[src/rtl/dcache_mshr_controller.sv]
// Non-blocking data-cache controller: tracks outstanding misses by memory tag,
// runs writeback-then-fill for dirty victims and installs returned blocks.
package dcache_mshr_pkg;
  typedef enum logic [1:0] {
    BUS_NONE  = 2'h0,
    BUS_LOAD  = 2'h1,
    BUS_STORE = 2'h2
  } BUS_COMMAND;

  typedef enum logic [1:0] {
    S_IDLE,
    S_WB,
    S_FILL
  } fsm_e;

  typedef enum logic {
    M_ALLOC,
    M_WAIT
  } mshr_st_e;
endpackage

module dcache_mshr_controller
  import dcache_mshr_pkg::*;
#(
  parameter int NUM_MSHR  = 4,
  parameter int ADDR_W    = 64,
  parameter int BLOCK_W   = 64,
  parameter int OFFSET_W  = 3,
  parameter int INDEX_W   = 5,
  parameter int MEM_TAG_W = 4,
  parameter int ID_W      = 4
) (
  input  logic                         clock,
  input  logic                         reset,
  input  logic                         req_valid,
  input  BUS_COMMAND                   req_cmd,
  input  logic [ADDR_W-1:0]            req_addr,
  input  logic [BLOCK_W-1:0]           req_data,
  input  logic [ID_W-1:0]              req_id,
  output logic                         req_ready,
  input  logic                         cache_hit,
  input  logic [BLOCK_W-1:0]           cache_data,
  input  logic                         victim_dirty,
  input  logic [ADDR_W-1:0]            victim_addr,
  input  logic [BLOCK_W-1:0]           victim_data,
  output logic                         cache_wr_en,
  output logic [ADDR_W-1:0]            cache_wr_addr,
  output logic [BLOCK_W-1:0]           cache_wr_data,
  output logic                         cache_wr_dirty,
  output BUS_COMMAND                   proc2Dmem_command,
  output logic [ADDR_W-1:0]            proc2Dmem_addr,
  output logic [BLOCK_W-1:0]           proc2Dmem_data,
  input  logic [MEM_TAG_W-1:0]         Dmem2proc_response,
  input  logic [MEM_TAG_W-1:0]         Dmem2proc_tag,
  input  logic [BLOCK_W-1:0]           Dmem2proc_data,
  output logic                         resp_valid,
  output logic [ID_W-1:0]              resp_id,
  output logic [BLOCK_W-1:0]           resp_data,
  output logic                         resp_is_store,
  output logic [$clog2(NUM_MSHR+1)-1:0] mshr_count
);

  localparam int IDX_W = (NUM_MSHR > 1) ? $clog2(NUM_MSHR) : 1;
  localparam int CNT_W = $clog2(NUM_MSHR + 1);
  localparam int SET_HI = OFFSET_W + INDEX_W - 1;
  localparam logic [ADDR_W-1:0] ALIGN =
    ~(ADDR_W'((64'd1 << OFFSET_W) - 64'd1));

  fsm_e                  fsm_q, fsm_d;
  logic [NUM_MSHR-1:0]   vld_q, vld_d;
  logic [NUM_MSHR-1:0]   str_q, str_d;
  mshr_st_e              st_q   [NUM_MSHR];
  mshr_st_e              st_d   [NUM_MSHR];
  logic [ADDR_W-1:0]     addr_q [NUM_MSHR];
  logic [ADDR_W-1:0]     addr_d [NUM_MSHR];
  logic [BLOCK_W-1:0]    data_q [NUM_MSHR];
  logic [BLOCK_W-1:0]    data_d [NUM_MSHR];
  logic [ID_W-1:0]       id_q   [NUM_MSHR];
  logic [ID_W-1:0]       id_d   [NUM_MSHR];
  logic [MEM_TAG_W-1:0]  tag_q  [NUM_MSHR];
  logic [MEM_TAG_W-1:0]  tag_d  [NUM_MSHR];
  logic [IDX_W-1:0]      cur_q, cur_d;
  logic [ADDR_W-1:0]     vaddr_q, vaddr_d;
  logic [BLOCK_W-1:0]    vdata_q, vdata_d;

  logic                  rvld_q, rvld_d;
  logic [ID_W-1:0]       rid_q, rid_d;
  logic [BLOCK_W-1:0]    rdata_q, rdata_d;
  logic                  rstr_q, rstr_d;
  logic [CNT_W-1:0]      cnt_q, cnt_d;

  logic                  ret_hit;
  logic [IDX_W-1:0]      ret_idx;
  logic                  free_ok;
  logic [IDX_W-1:0]      free_idx;
  logic                  conflict;
  logic                  accept;
  logic                  miss_acc;

  // Descending scan so the lowest free index wins.
  always_comb begin
    ret_hit  = 1'b0;
    ret_idx  = '0;
    free_ok  = 1'b0;
    free_idx = '0;
    conflict = 1'b0;
    for (int i = NUM_MSHR - 1; i >= 0; i--) begin
      if (vld_q[i] && st_q[i] == M_WAIT &&
          Dmem2proc_tag != '0 && tag_q[i] == Dmem2proc_tag) begin
        ret_hit = 1'b1;
        ret_idx = IDX_W'(i);
      end
      if (!vld_q[i]) begin
        free_ok  = 1'b1;
        free_idx = IDX_W'(i);
      end
      if (vld_q[i] &&
          addr_q[i][SET_HI:OFFSET_W] == req_addr[SET_HI:OFFSET_W]) begin
        conflict = 1'b1;
      end
    end
  end

  assign req_ready = (fsm_q == S_IDLE) && !ret_hit &&
                     (cache_hit || (free_ok && !conflict));
  assign accept    = req_valid && req_ready;
  assign miss_acc  = accept && !cache_hit;

  always_comb begin
    fsm_d   = fsm_q;
    vld_d   = vld_q;
    str_d   = str_q;
    st_d    = st_q;
    addr_d  = addr_q;
    data_d  = data_q;
    id_d    = id_q;
    tag_d   = tag_q;
    cur_d   = cur_q;
    vaddr_d = vaddr_q;
    vdata_d = vdata_q;
    rvld_d  = 1'b0;
    rid_d   = rid_q;
    rdata_d = rdata_q;
    rstr_d  = rstr_q;
    cache_wr_en       = 1'b0;
    cache_wr_addr     = '0;
    cache_wr_data     = '0;
    cache_wr_dirty    = 1'b0;
    proc2Dmem_command = BUS_NONE;
    proc2Dmem_addr    = '0;
    proc2Dmem_data    = '0;

    unique case (fsm_q)
      S_IDLE: begin
        if (miss_acc) begin
          vld_d[free_idx]  = 1'b1;
          str_d[free_idx]  = (req_cmd == BUS_STORE);
          st_d[free_idx]   = M_ALLOC;
          addr_d[free_idx] = req_addr;
          data_d[free_idx] = req_data;
          id_d[free_idx]   = req_id;
          tag_d[free_idx]  = '0;
          cur_d   = free_idx;
          vaddr_d = victim_addr;
          vdata_d = victim_data;
          fsm_d   = victim_dirty ? S_WB : S_FILL;
        end
      end
      S_WB: begin
        proc2Dmem_command = BUS_STORE;
        proc2Dmem_addr    = vaddr_q & ALIGN;
        proc2Dmem_data    = vdata_q;
        if (Dmem2proc_response != '0) fsm_d = S_FILL;
      end
      S_FILL: begin
        proc2Dmem_command = BUS_LOAD;
        proc2Dmem_addr    = addr_q[cur_q] & ALIGN;
        if (Dmem2proc_response != '0) begin
          tag_d[cur_q] = Dmem2proc_response;
          st_d[cur_q]  = M_WAIT;
          fsm_d        = S_IDLE;
        end
      end
      default: fsm_d = S_IDLE;
    endcase

    // A return owns the write port and response register; hits are stalled.
    if (ret_hit) begin
      cache_wr_en    = 1'b1;
      cache_wr_addr  = addr_q[ret_idx] & ALIGN;
      cache_wr_data  = str_q[ret_idx] ? data_q[ret_idx] : Dmem2proc_data;
      cache_wr_dirty = str_q[ret_idx];
      rvld_d         = 1'b1;
      rid_d          = id_q[ret_idx];
      rdata_d        = cache_wr_data;
      rstr_d         = str_q[ret_idx];
      vld_d[ret_idx] = 1'b0;
    end else if (accept && cache_hit) begin
      rvld_d = 1'b1;
      rid_d  = req_id;
      if (req_cmd == BUS_STORE) begin
        cache_wr_en    = 1'b1;
        cache_wr_addr  = req_addr & ALIGN;
        cache_wr_data  = req_data;
        cache_wr_dirty = 1'b1;
        rdata_d        = req_data;
        rstr_d         = 1'b1;
      end else begin
        rdata_d = cache_data;
        rstr_d  = 1'b0;
      end
    end
  end

  always_comb begin
    cnt_d = '0;
    for (int i = 0; i < NUM_MSHR; i++) begin
      cnt_d = cnt_d + CNT_W'(vld_d[i]);
    end
  end

  always_ff @(posedge clock) begin
    if (reset) begin
      fsm_q   <= S_IDLE;
      vld_q   <= '0;
      cur_q   <= '0;
      rvld_q  <= 1'b0;
      rid_q   <= '0;
      rdata_q <= '0;
      rstr_q  <= 1'b0;
      cnt_q   <= '0;
    end else begin
      fsm_q   <= fsm_d;
      vld_q   <= vld_d;
      cur_q   <= cur_d;
      rvld_q  <= rvld_d;
      rid_q   <= rid_d;
      rdata_q <= rdata_d;
      rstr_q  <= rstr_d;
      cnt_q   <= cnt_d;
    end
  end

  // Payload is qualified by vld_q, so it needs no reset.
  always_ff @(posedge clock) begin
    str_q   <= str_d;
    st_q    <= st_d;
    addr_q  <= addr_d;
    data_q  <= data_d;
    id_q    <= id_d;
    tag_q   <= tag_d;
    vaddr_q <= vaddr_d;
    vdata_q <= vdata_d;
  end

  assign resp_valid    = rvld_q;
  assign resp_id       = rid_q;
  assign resp_data     = rdata_q;
  assign resp_is_store = rstr_q;
  assign mshr_count    = cnt_q;

endmodule

[config.mk]
export PLATFORM = asap7
export DESIGN_NAME = dcache_mshr_controller
export DESIGN_NICKNAME = d
export VERILOG_FILES = /design/src/rtl/dcache_mshr_controller.sv
export SDC_FILE = /design/constraint.sdc
export NUM_CORES = 1
export LEC_CHECK = 0
export BUFFER_PORTS_ARGS = -buffer_cell BUFx2_ASAP7_75t_R
export CELL_PAD_IN_SITES_DETAIL_PLACEMENT = 0
export CELL_PAD_IN_SITES_GLOBAL_PLACEMENT = 1
export CORE_UTILIZATION = 38
export CORNER = WC
export CTS_CLUSTER_SIZE = 24
export DETAILED_ROUTE_END_ITERATION = 8
export PLACE_DENSITY_LB_ADDON = 0.1
export SYNTH_ARGS = -nofsm -noshare
export SYNTH_HDL_FRONTEND = slang
export SYNTH_SLANG_ARGS = --single-unit
[constraint.sdc]
# times in ps, capacitances in fF
create_clock -name clock -period 2740 [get_ports clock]
set_input_delay 685 -clock clock [delete_from_list [all_inputs] [get_ports clock]]
set_output_delay 685 -clock clock [all_outputs]
set_load 1 [all_outputs]
[After elaboration in Yosys (flattened, before gate mapping)]
Cells that the tools add are included.
W data, S select, Z words.
Operators by class
  add/sub/neg operators: 3
  magnitude comparators: 9
  equality and inequality tests: 14
  mux-type cells: 90
  bitwise logic cells: 11
  reduce and logical (&&, ||, !) cells: 38
Operators with widths (count)
  $mux W64: 18
  $bwmux W256: 2
  $bmux W64 S2: 3
  $demux W64 S2: 1
  $pmux W64 S2: 1
  $mux W4: 11
  $bwmux W16: 2
  $mux W16: 2
  $pmux W16 S2: 1
  $logic_and A1 B1 Y1: 26
  $mux W1: 25
  $mux W2: 12
  $eq A5 B5 Y1: 4
  $and A16 B16 Y16: 1
  $demux W4 S2: 2
  $eq A4 B4 Y1: 4
  $not A16 Y16: 1
  $ge A3 B3 Y1 const B: 3
  $not A2 Y3: 3
  $and A4 B4 Y4: 2
  $bmux W4 S2: 1
  $demux W1 S2: 4
  $not A4 Y4: 2
  $or A4 B4 Y4: 2
  21 further kinds: 32
Storage, ports and cells
  register bits after elaboration: 761
  input bits: 403

[Longest topological paths before layout]
Gate-level depths: netlist of run 1.
  depth after elaboration: 19
  gate-level depth with buffers: 15

[Worst setup path before layout of run 1]
No wires, ideal clock.
  kind: input port to output port
  start point: input port Dmem2proc_tag[3]
  end point: output port cache_wr_addr[3]
  data arrival time: 1184.7 ps
  setup slack: 870.3 ps
  cell stages on the path: 10
  cells stage by stage: OR4x1 -> AND2x2 -> NAND2x1 -> BUFx3 -> BUFx2 -> BUFx2 -> AND2x2 -> BUFx3 -> OAI21x1 -> AO222x2
Between the ends
  longest elaborated chain between the ends: 14
  elaborated cells on any way between the ends: 32
Ends and longest elaborated chain
  from (decl): line 54  | input logic [MEM_TAG_W-1:0] Dmem2proc_tag,
  parallel branches: the longest is 13 deep, another holds $bmux W64 S2
  $mux W64 *: line 188  | if (ret_hit) begin
  to (decl): line 47  | output logic [ADDR_W-1:0] cache_wr_addr,
Mark *: on every way between the ends. The select of a mux whose other input is x is not followed.

[Worst setup path after layout of run 1]
  start point: input port Dmem2proc_tag[1]
  end point: output port cache_wr_data[60]
Between the ends
  longest elaborated chain between the ends: 14
  elaborated cells on any way between the ends: 35
Ends and longest elaborated chain
  parallel branches: the longest is 13 deep, another holds $bmux W64 S2
  $mux W64 *: line 188
  to (decl): line 48  | output logic [BLOCK_W-1:0] cache_wr_data,
Marked as above.

==> impl_metrics.json, run 1 <==
{
  "cts.clk_slew.worst_paths_ps": 24,
  "clock.fmax_mhz": 422.3,
  "fin_crit_sh_pct": 86.43,
  "dp.cells": 5331,
  "setup_viol": 0,
  "dr.pass1.iters": 5,
  "final.setup_skew_ps": 17.31,
  "die_h_um": 40.94,
  "netlist.area_leader.share_pct": 37.75,
  "start_util_pct": 38.39,
  "nNetsFinal": 5426,
  "route.detailed.drc": 0,
  "io_pins": 737,
  "p_per_area_nw_per_um2": 1198,
  "cp.required_ps": 2055,
  "maxCapViolCount": 0,
  "cts_resized": 0,
  "drtIter0Drc": 1057,
  "vias_per_cell": 8.217,
  "crit_path_end_kind": "output port",
  "wl_m2_um": 7307,
  "crit_fanout": 65,
  "m3WireLength_um": 8079,
  "r2r_slack_ps": 1528,
  "n_antenna_cell": 0,
  "cts_hold_buf": 0,
  "yosys_warnings": 1,
  "place_congestion": 0.5662,
  "synthesis.area_um2": 576.3,
  "setup_slack_ps": 371.8,
  "cp-start-kind": "input pin",
  "period_needed_ps": 2368,
  "die_w_um": 40.94,
  "crit_arrival_ps": 1683,
  "tns_ps": 0,
  "vias": 44470,
  "layout-drive-gt1-share_pct": 30.02,
  "wl_m4_um": 1690,
  "finalMaxSlewViolations": 0,
  "io_buffers": 724,
  "clock_latency_ps": 150,
  "grt_pass1_vias": 39050,
  "nFillCells": 7973,
  "row_count": 143,
  "grt_pass1_wl_um": 25210,
  "clock-sinks": 746,
  "final_cells": 5412,
  "design.core.area_um2": 1501,
  "wl_per_cell_um": 3.333,
  "yosys-top-cells-area": "DFFHQNx1, AO21x1, NOR2x1, BUFx2, OA211x2",
  "gr-usage-all-layers_pct": 12.32,
  "syn_to_final_growth_pct": 8.222,
  "dp_hpwl_um": 11440,
  "worst_slew_pin_slew_ps": 284.5,
  "routed_wirelength_um": 18040,
  "grt_max_degree": 103,
  "overflow": 0,
  "numCtsBuffers": 46,
  "postCtsSetupBuffers": 0,
  "ant_nets": 0,
  "setup.worst_path.class": "input pin to output port",
  "synth_cells": 4690,
  "yosysTopAreaCell": "DFFHQNx1",
  "h-tree-depth": 2,
  "slew_headroom_pct": 11.10,
  "dieArea_um2": 1676,
  "root_buffer": "BUFx8",
  "fin_area_um2": 623.7,
  "placed_area_um2": 603.4,
  "place_ws_ps": 402.4,
  "synth-seq-cells": 746,
  "min_path_type": "flip-flop to flip-flop",
  "whs_ps": 78.63,
  "cts_tree": "done",
  "avgSynthCellArea_um2": 0.1229,
  "synth.yosys.seq_area_share_pct": 37.75,
  "ys_types": 34,
  "grt_setup_unrepaired": "false",
  "p_leak_uw": 8.189,
  "clock_path_buffers": 3,
  "status": "finished clean",
  "hold_violations": 0,
  "irDropWorstVdd_v": 0.0005491
}
[metal layers]
layer / GRT usage [%] / vias up
M7: 0 / -
M6: 0 / 2
M5: 3.800 / 6
M4: 4.100 / 580
M3: 23.65 / 2414
M2: 28.91 / 24690
M1: - / 16780
[placed cells by master, fill, tap and decap left out, types with 157 or more instances in the layout]
master    count
OA21x2      175
INVx1       301
OA211x2     196
NOR2x1      650
OR3x1       219
AO21x1     1050
BUFx2       746
AND2x2      157
AND3x1      175
DFFHQNx1    744
[registers in the layout (all words and copies together) (netlist names)]
name           cells
resp_is_store      1
cur_q              2
str_q              4
vld_q              4
resp_valid         1
mshr_count         3
addr_q           244
resp_id            4
st_q               4
id_q              16
resp_data         64
data_q           256
vaddr_q           61
tag_q             16
vdata_q           64
fsm_q              2
[where the power goes]
| group | switching [uW] | total, uW | internal, uW |
|---|---|---|---|
| registers | 32.3 | 359 | 324 |
| clock network | 94.0 | 212 | 117 |
| logic | 70.2 | 177 | 101 |
| total | 197 | 747 | 543 |
[path summary, 6_finish.rpt]
kind | from | endpoint | cells after the start
worst max-delay path | Dmem2proc_tag[1] | cache_wr_data[60] | 13
worst min-delay path | st_q[2] | st_q[2] | 1
worst max register to register | vld_q[1] | data_q[217] | 12
worst min register to register | st_q[2] | st_q[2] | 1
[cells in the mapped netlist]
cell type and n:
AND2x2 157, AND3x1 175, AND4x1 11, AND5x2 2
AO21x1 1051, AO221x1 5, AO222x2 60, AO22x1 9
AO22x2 2, AO32x1 76, AO33x2 1, AOI21x1 5
AOI22x1 3, BUFx12f 7, BUFx2 427, BUFx3 25
BUFx6f 61, DFFHQNx1 746, FAx1 1, INVx1 304
NAND2x1 104, NAND3x1 2, NOR2x1 650, OA211x2 196
OA21x2 175, OA33x2 1, OAI21x1 67, OAI22x1 103
OR2x2 1, OR3x1 219, OR4x1 6, TIELOx1 1
XNOR2x2 12, XOR2x2 25
[critical path: stages]
cell     delay, ps
BUFx2           38
XOR2x2          57
AND5x2          71
AO22x2         113
BUFx2          119
AO21x1          51
AND4x1          45
BUFx5           91
NOR2x1          65
BUFx2          104
OA211x2         86
AO21x1          40
BUFx2           34
[kinds of logic after synthesis]
family	share of synthesized area, %
AO/OA/AOI/OAI	30.95
AND/OR/NAND/NOR	20.28
buffers and inverters	9.950
flip-flops	37.75
XOR/XNOR	1.030
adder cells (fa/ha/maj)	0.03542
other	0.007590
[stage by stage]
step	utilization, %	power (uW)
global route	41.55	769.6
finish	41.55	747.3
floorplan	-	517.1
detailed placement	40.19	542.9
CTS	41.52	750.5
global placement	40.19	542.5
[final cells by class]
type	instances	area, um^2	area share (%)
multi-input cells	3119	301.4	48.33
flip-flops and latches	746	217.6	34.89
repair buffers	799	60.70	9.732
clock buffers	75	19.55	3.135
inverters	304	13.38	2.146
well taps	358	10.44	1.674
clock inverters	5	0.3645	0.05844
tie cells	6	0.2624	0.04208
(Power assumes the default switching activity.)
==> inputs of run 2 (changes only) <==
==> constraint.sdc (replaced) <==
# times in ps, capacitances in fF
create_clock -name clock -period 2300 [get_ports clock]
set_input_delay 460 -clock clock [delete_from_list [all_inputs] [get_ports clock]]
set_output_delay 460 -clock clock [all_outputs]
set_load 1 [all_outputs]
==> run 2 against run 1 <==
Compared with the run above:
- critical path depth did not move
- clock skew decreased by 2.5 ps
- clock power rose by 18%
- largest cell class unchanged
==> impl_metrics.json, run 2 (same netlist as run 1, synthesis figures left out) <==
{
  "place_ws_ps": 450.4,
  "grt_pass1_vias": 39110,
  "die_w_um": 40.94,
  "final.setup_skew_ps": 14.83,
  "cp-start-kind": "input pin",
  "postCtsSetupBuffers": 0,
  "slowest_stage": "BUFx2",
  "grt_setup_unrepaired": "false",
  "whs_ps": 78.86,
  "m3WireLength_um": 8040,
  "min_path_type": "flip-flop to flip-flop",
  "p_leak_uw": 8.178,
  "vias": 44750,
  "fin_crit_sh_pct": 80.78,
  "worst_slew_pin_slew_ps": 271.5,
  "syn_to_final_growth_pct": 8.275,
  "cts_hold_buf": 0,
  "cp.required_ps": 1840,
  "io_buffers": 724,
  "worstPathCellList": "BUFx2 > OR4x1 > AND2x2 > AOI22x1 > BUFx2 > AO21x1 > AND4x1 > BUFx5 > NOR2x1 > BUFx5 > OA211x2 > AO21x1 > BUFx2",
  "slew_headroom_pct": 15.14,
  "r2r-end": "tag_q[6]",
  "setup_slack_ps": 442.0,
  "setup.worst_path.class": "input pin to output port",
  "tns_ps": 0,
  "largest_reg_flops": 256,
  "design.core.area_um2": 1501,
  "start_util_pct": 38.39,
  "sw_frac_of_total_pct": 26.58,
  "crit_fanout": 65,
  "grt_pass1_wl_um": 25110,
  "clock_latency_ps": 150,
  "die_h_um": 40.94,
  "whs_endpoint": "st_q[2]",
  "wl_per_cell_um": 3.317,
  "crit_buf_inv": 5,
  "layout.cells.most_common": "AO21x1",
  "setup_viol": 0,
  "clock_path_buffers": 3,
  "dp_hpwl_um": 11410,
  "gr-usage-all-layers_pct": 12.25,
  "layout-drive-gt1-share_pct": 30.08,
  "cts.clk_slew.worst_paths_ps": 23,
  "p_switching_uw": 235.5,
  "reg2reg_depth": 11,
  "p_int_uw": 642.4,
  "reg.largest.list": "data_q (256), addr_q (244)",
  "n_antenna_cell": 0,
  "min_path_cells": 1,
  "ant_nets": 0,
  "maxCapViolCount": 0,
  "overflow": 0,
  "finalMaxSlewViolations": 0,
  "status": "finished clean",
  "numCtsBuffers": 47,
  "hold_violations": 0,
  "io_pins": 737,
  "path_delay_family": "buffers and inverters",
  "routed_wirelength_um": 17970,
  "clock-sinks": 746,
  "cts_resized": 0,
  "vias_per_cell": 8.261,
  "post-route-util_pct": 41.57,
  "h-tree-depth": 2,
  "place_congestion": 0.5682,
  "irDropWorstVdd_v": 0.0006667,
  "route.detailed.drc": 0,
  "pwr-share-comb_pct": 23.6,
  "power.share.sequential_pct": 48.1,
  "critical_path.max_stage_delay_ps": 153,
  "root_buffer": "BUFx8",
  "wl_m4_um": 1641,
  "cts_tree": "done",
  "r2r_slack_ps": 1202,
  "drtIter0Drc": 1062,
  "crit_arrival_ps": 1398,
  "min-delay-start": "st_q[2]",
  "dr.pass1.iters": 4,
  "total_power_uw": 886.1,
  "nNetsFinal": 5428,
  "critPathMostFrequentCell": "BUFx2",
  "power_frac_clock_pct": 28.2,
  "crit_path_end_kind": "output port",
  "most-common-layout-cells": "AO21x1, BUFx2, DFFHQNx1",
  "period_needed_ps": 1858,
  "max_flop_register": "data_q",
  "wl_m2_um": 7287,
  "p_per_area_nw_per_um2": 1420,
  "crit-reg2reg-launch": "vld_q[1]",
  "grt_max_degree": 97,
  "row_count": 143,
  "clock.fmax_mhz": 538.2,
  "dieArea_um2": 1676
}
-- run 2: cell types whose count changed in the layout (fill, tap and decap cells not counted) --
cell,delta
BUFx10,-7
BUFx2,+4
BUFx3,-8
BUFx4f,+8
BUFx5,+3
BUFx6f,+2
CKINVDCx10,+1
INVx5,+1
INVx6,+1
-- run 2: power groups by stage --
stage | sequential, uW | combinational (uW) | clock, uW
after floorplan | 432 | 182 | 0
after global placement | 436 | 208 | 0
after detailed placement | 436 | 209 | 0
after CTS | 427 | 210 | 253
after global routing | 430 | 220 | 262
final | 427 | 209 | 250
-- run 2: area by class of cell --
type	instances	area [um^2]
Clock buffer	76	19.06
Clock inverter	8	0.9331
Fill cell	7926	877.1
Inverter	304	13.38
Multi-Input combinational cell	3119	301.4
Sequential cell	746	217.6
Tap cell	358	10.44
Tie cell	6	0.2624
Timing Repair Buffer	800	60.93
-- run 2: worst max-delay path by stage --
stage	to	slack [ps]	cells after the start	from
5_1_grt	cache_wr_data[60]	407	13	Dmem2proc_tag[3]
6_report	cache_wr_data[60]	442	13	Dmem2proc_tag[0]
2_1_floorplan	cache_wr_addr[3]	880	10	Dmem2proc_tag[3]
4_1_cts	cache_wr_data[60]	449	13	Dmem2proc_tag[0]
3_3_place_gp	cache_wr_data[10]	457	13	Dmem2proc_tag[0]
3_5_place_dp	cache_wr_data[60]	450	13	Dmem2proc_tag[0]
-- run 2: worst reg2reg max path, delay by kind of cell (launching register included) --
family | cells | stage delay (ps)
buffers and inverters | 4 | 498
AND/OR/NAND/NOR | 5 | 326
AO/OA/AOI/OAI | 2 | 139
flip-flops | 1 | 127
-- run 2: stage by stage --
step	cells	cell area [um^2]
floorplan	4695	576.5
global placement	5332	603.6
detailed placement	5332	603.6
CTS	5416	623.6
global route	5417	624.0
finish	5417	624.0
-- run 2: per-layer routing --
metal	share of wire, %	GRT usage, %
M2	41	28.85
M3	45	23.38
M4	9.1	3.968
M5	5.5	3.910
M6	0.017	0
M7	0	0
==> inputs of run 3 (changes only) <==
- clock period: 2300 -> 1755 ps (I/O delays scaled with it)
==> run 3 against run 2 <==
Compared with the run above:
- worst setup slack worse by 180 ps
- flip-flop and latch count is the same
- clock power up 30%
- largest power group unchanged
- critical endpoint is now cache_wr_data[51]
- largest cell class unchanged
- cell count hardly changed
- clock-buffer cell count rose by 3
==> impl_metrics.json, run 3 (same netlist as run 1, synthesis figures left out) <==
{
  "worst_slew_pin_slew_ps": 280.0,
  "worstPathCellList": "BUFx2 > OR4x1 > AND2x2 > AO22x2 > OR3x1 > OA211x2 > BUFx3 > OR3x1 > OA211x2 > AO21x1 > BUFx2",
  "largest_reg_flops": 256,
  "root_buffer": "BUFx8",
  "gr-usage-all-layers_pct": 12.45,
  "seq_area_um2": 217.6,
  "final.setup_skew_ps": 15.64,
  "clock_path_buffers": 3,
  "row_count": 143,
  "finalMaxSlewViolations": 0,
  "crit_buf_inv": 3,
  "h-tree-depth": 2,
  "irDropWorstVdd_v": 0.0008167,
  "period_needed_ps": 1496,
  "pwr-share-comb_pct": 23.6,
  "dieArea_um2": 1676,
  "p_per_area_nw_per_um2": 1854,
  "clock-sinks": 746,
  "overflow": 0,
  "total_power_uw": 1156,
  "cp.required_ps": 1404,
  "cp-start-kind": "input pin",
  "path_delay_family": "compound AO/OA/AOI/OAI gates",
  "setup_slack_ps": 258.8,
  "multi_input_area_um2": 301.4,
  "setup_viol": 0,
  "cts_tree": "done",
  "min_path_cells": 1,
  "sw_frac_of_total_pct": 26.54,
  "max_flop_register": "data_q",
  "tns_ps": 0,
  "design.core.area_um2": 1501,
  "critical_path.max_stage_delay_ps": 112,
  "crit_path_end_kind": "output port",
  "setup.worst_path.class": "input pin to output port",
  "dr.pass1.iters": 5,
  "nFillCells": 8001,
  "ant_nets": 0,
  "clock.fmax_mhz": 668.4,
  "place_congestion": 0.5650,
  "most-common-layout-cells": "AO21x1, BUFx2, DFFHQNx1",
  "vias": 44530,
  "wl_per_cell_um": 3.340,
  "place_ws_ps": 267.0,
  "hold_violations": 0,
  "status": "finished clean",
  "grt_pass1_vias": 39710,
  "layout-drive-gt1-share_pct": 30.13,
  "reg.largest.list": "data_q (256), addr_q (244)",
  "numCtsBuffers": 48,
  "postCtsSetupBuffers": 0,
  "grt_max_degree": 93,
  "clock_latency_ps": 148,
  "die_h_um": 40.94,
  "slew_headroom_pct": 12.49,
  "crit_fanout": 41,
  "routed_wirelength_um": 18100,
  "dp_hpwl_um": 11470,
  "start_util_pct": 38.39,
  "min_path_type": "flip-flop to flip-flop",
  "layout.cells.most_common": "AO21x1",
  "crit_cells": 11,
  "syn_to_final_growth_pct": 8.230,
  "grt_setup_unrepaired": "false",
  "cts_hold_buf": 0,
  "cts_resized": 0,
  "route.detailed.drc": 0,
  "slowest_stage": "AO22x2",
  "crit_arrival_ps": 1145,
  "reg2reg_depth": 10,
  "drtIter0Drc": 1014,
  "power_frac_clock_pct": 28.0,
  "io_pins": 737,
  "fin_crit_sh_pct": 85.25,
  "p_leak_uw": 8.169,
  "n_antenna_cell": 0,
  "grt_pass1_wl_um": 25510,
  "die_w_um": 40.94,
  "p_int_uw": 841.2,
  "nNetsFinal": 5431,
  "io_buffers": 724,
  "maxCapViolCount": 0,
  "p_switching_uw": 306.8,
  "vias_per_cell": 8.216,
  "cts.clk_slew.worst_paths_ps": 23,
  "power.share.sequential_pct": 48.3
}
==> run 3: path summary, 6_finish.rpt <==
path | startpoint | slack, ps | endpoint
hold / removal | st_q[2] | 80 | st_q[2]
setup / recovery | Dmem2proc_tag[3] | 259 | cache_wr_data[51]
setup reg to reg | vld_q[1] | 660 | addr_q[31]
hold reg to reg | st_q[2] | 80 | st_q[2]
==> run 3: stage by stage <==
stage / instances / util, % / area (um^2) / hold WS [ps]
floorplan: 4695 / - / 576.5 / 76.30
global placement: 5335 / 40.23 / 603.9 / 78.83
detailed placement: 5335 / 40.23 / 603.9 / 79.40
CTS: 5420 / 41.55 / 623.7 / 79.48
global route: 5420 / 41.55 / 623.7 / 83.61
finish: 5420 / 41.55 / 623.7 / 79.56
==> run 3: area by class of cell <==
class                           count  area share, %
Multi-Input combinational cell   3119          48.32
Sequential cell                   746          34.88
Timing Repair Buffer              802          9.745
Clock buffer                       79          3.071
Inverter                          304          2.146
Tap cell                          358          1.674
Clock inverter                      6         0.1145
Tie cell                            6        0.04207
==> run 3: metal layers <==
metal	global-route usage (%)	vias up	wire length, um
M1	-	16800	-
M5	4.033	8	1015
M6	0	2	0
M2	29.02	24700	7296
M7	0	-	0
M3	23.69	2452	8053
M4	4.401	573	1735
==> run 3: power by group through the flow <==
stage | sequential [uW] | combinational, uW | clock [uW]
floorplan | 566 | 237 | 0
global placement | 571 | 272 | 0
detailed placement | 571 | 273 | 0
CTS | 559 | 274 | 329
global route | 563 | 288 | 341
finish | 559 | 273 | 324
==> run 3: worst reg2reg max path: stages, from the launching register on <==
cell and delay (ps):
DFFHQNx1 125, NOR2x1 38, AND4x1 51, AOI22x1 115, AND2x2 120, AND4x1 145
BUFx5 111, AND2x2 125, BUFx6f 107, NOR2x1 99, AO21x1 41
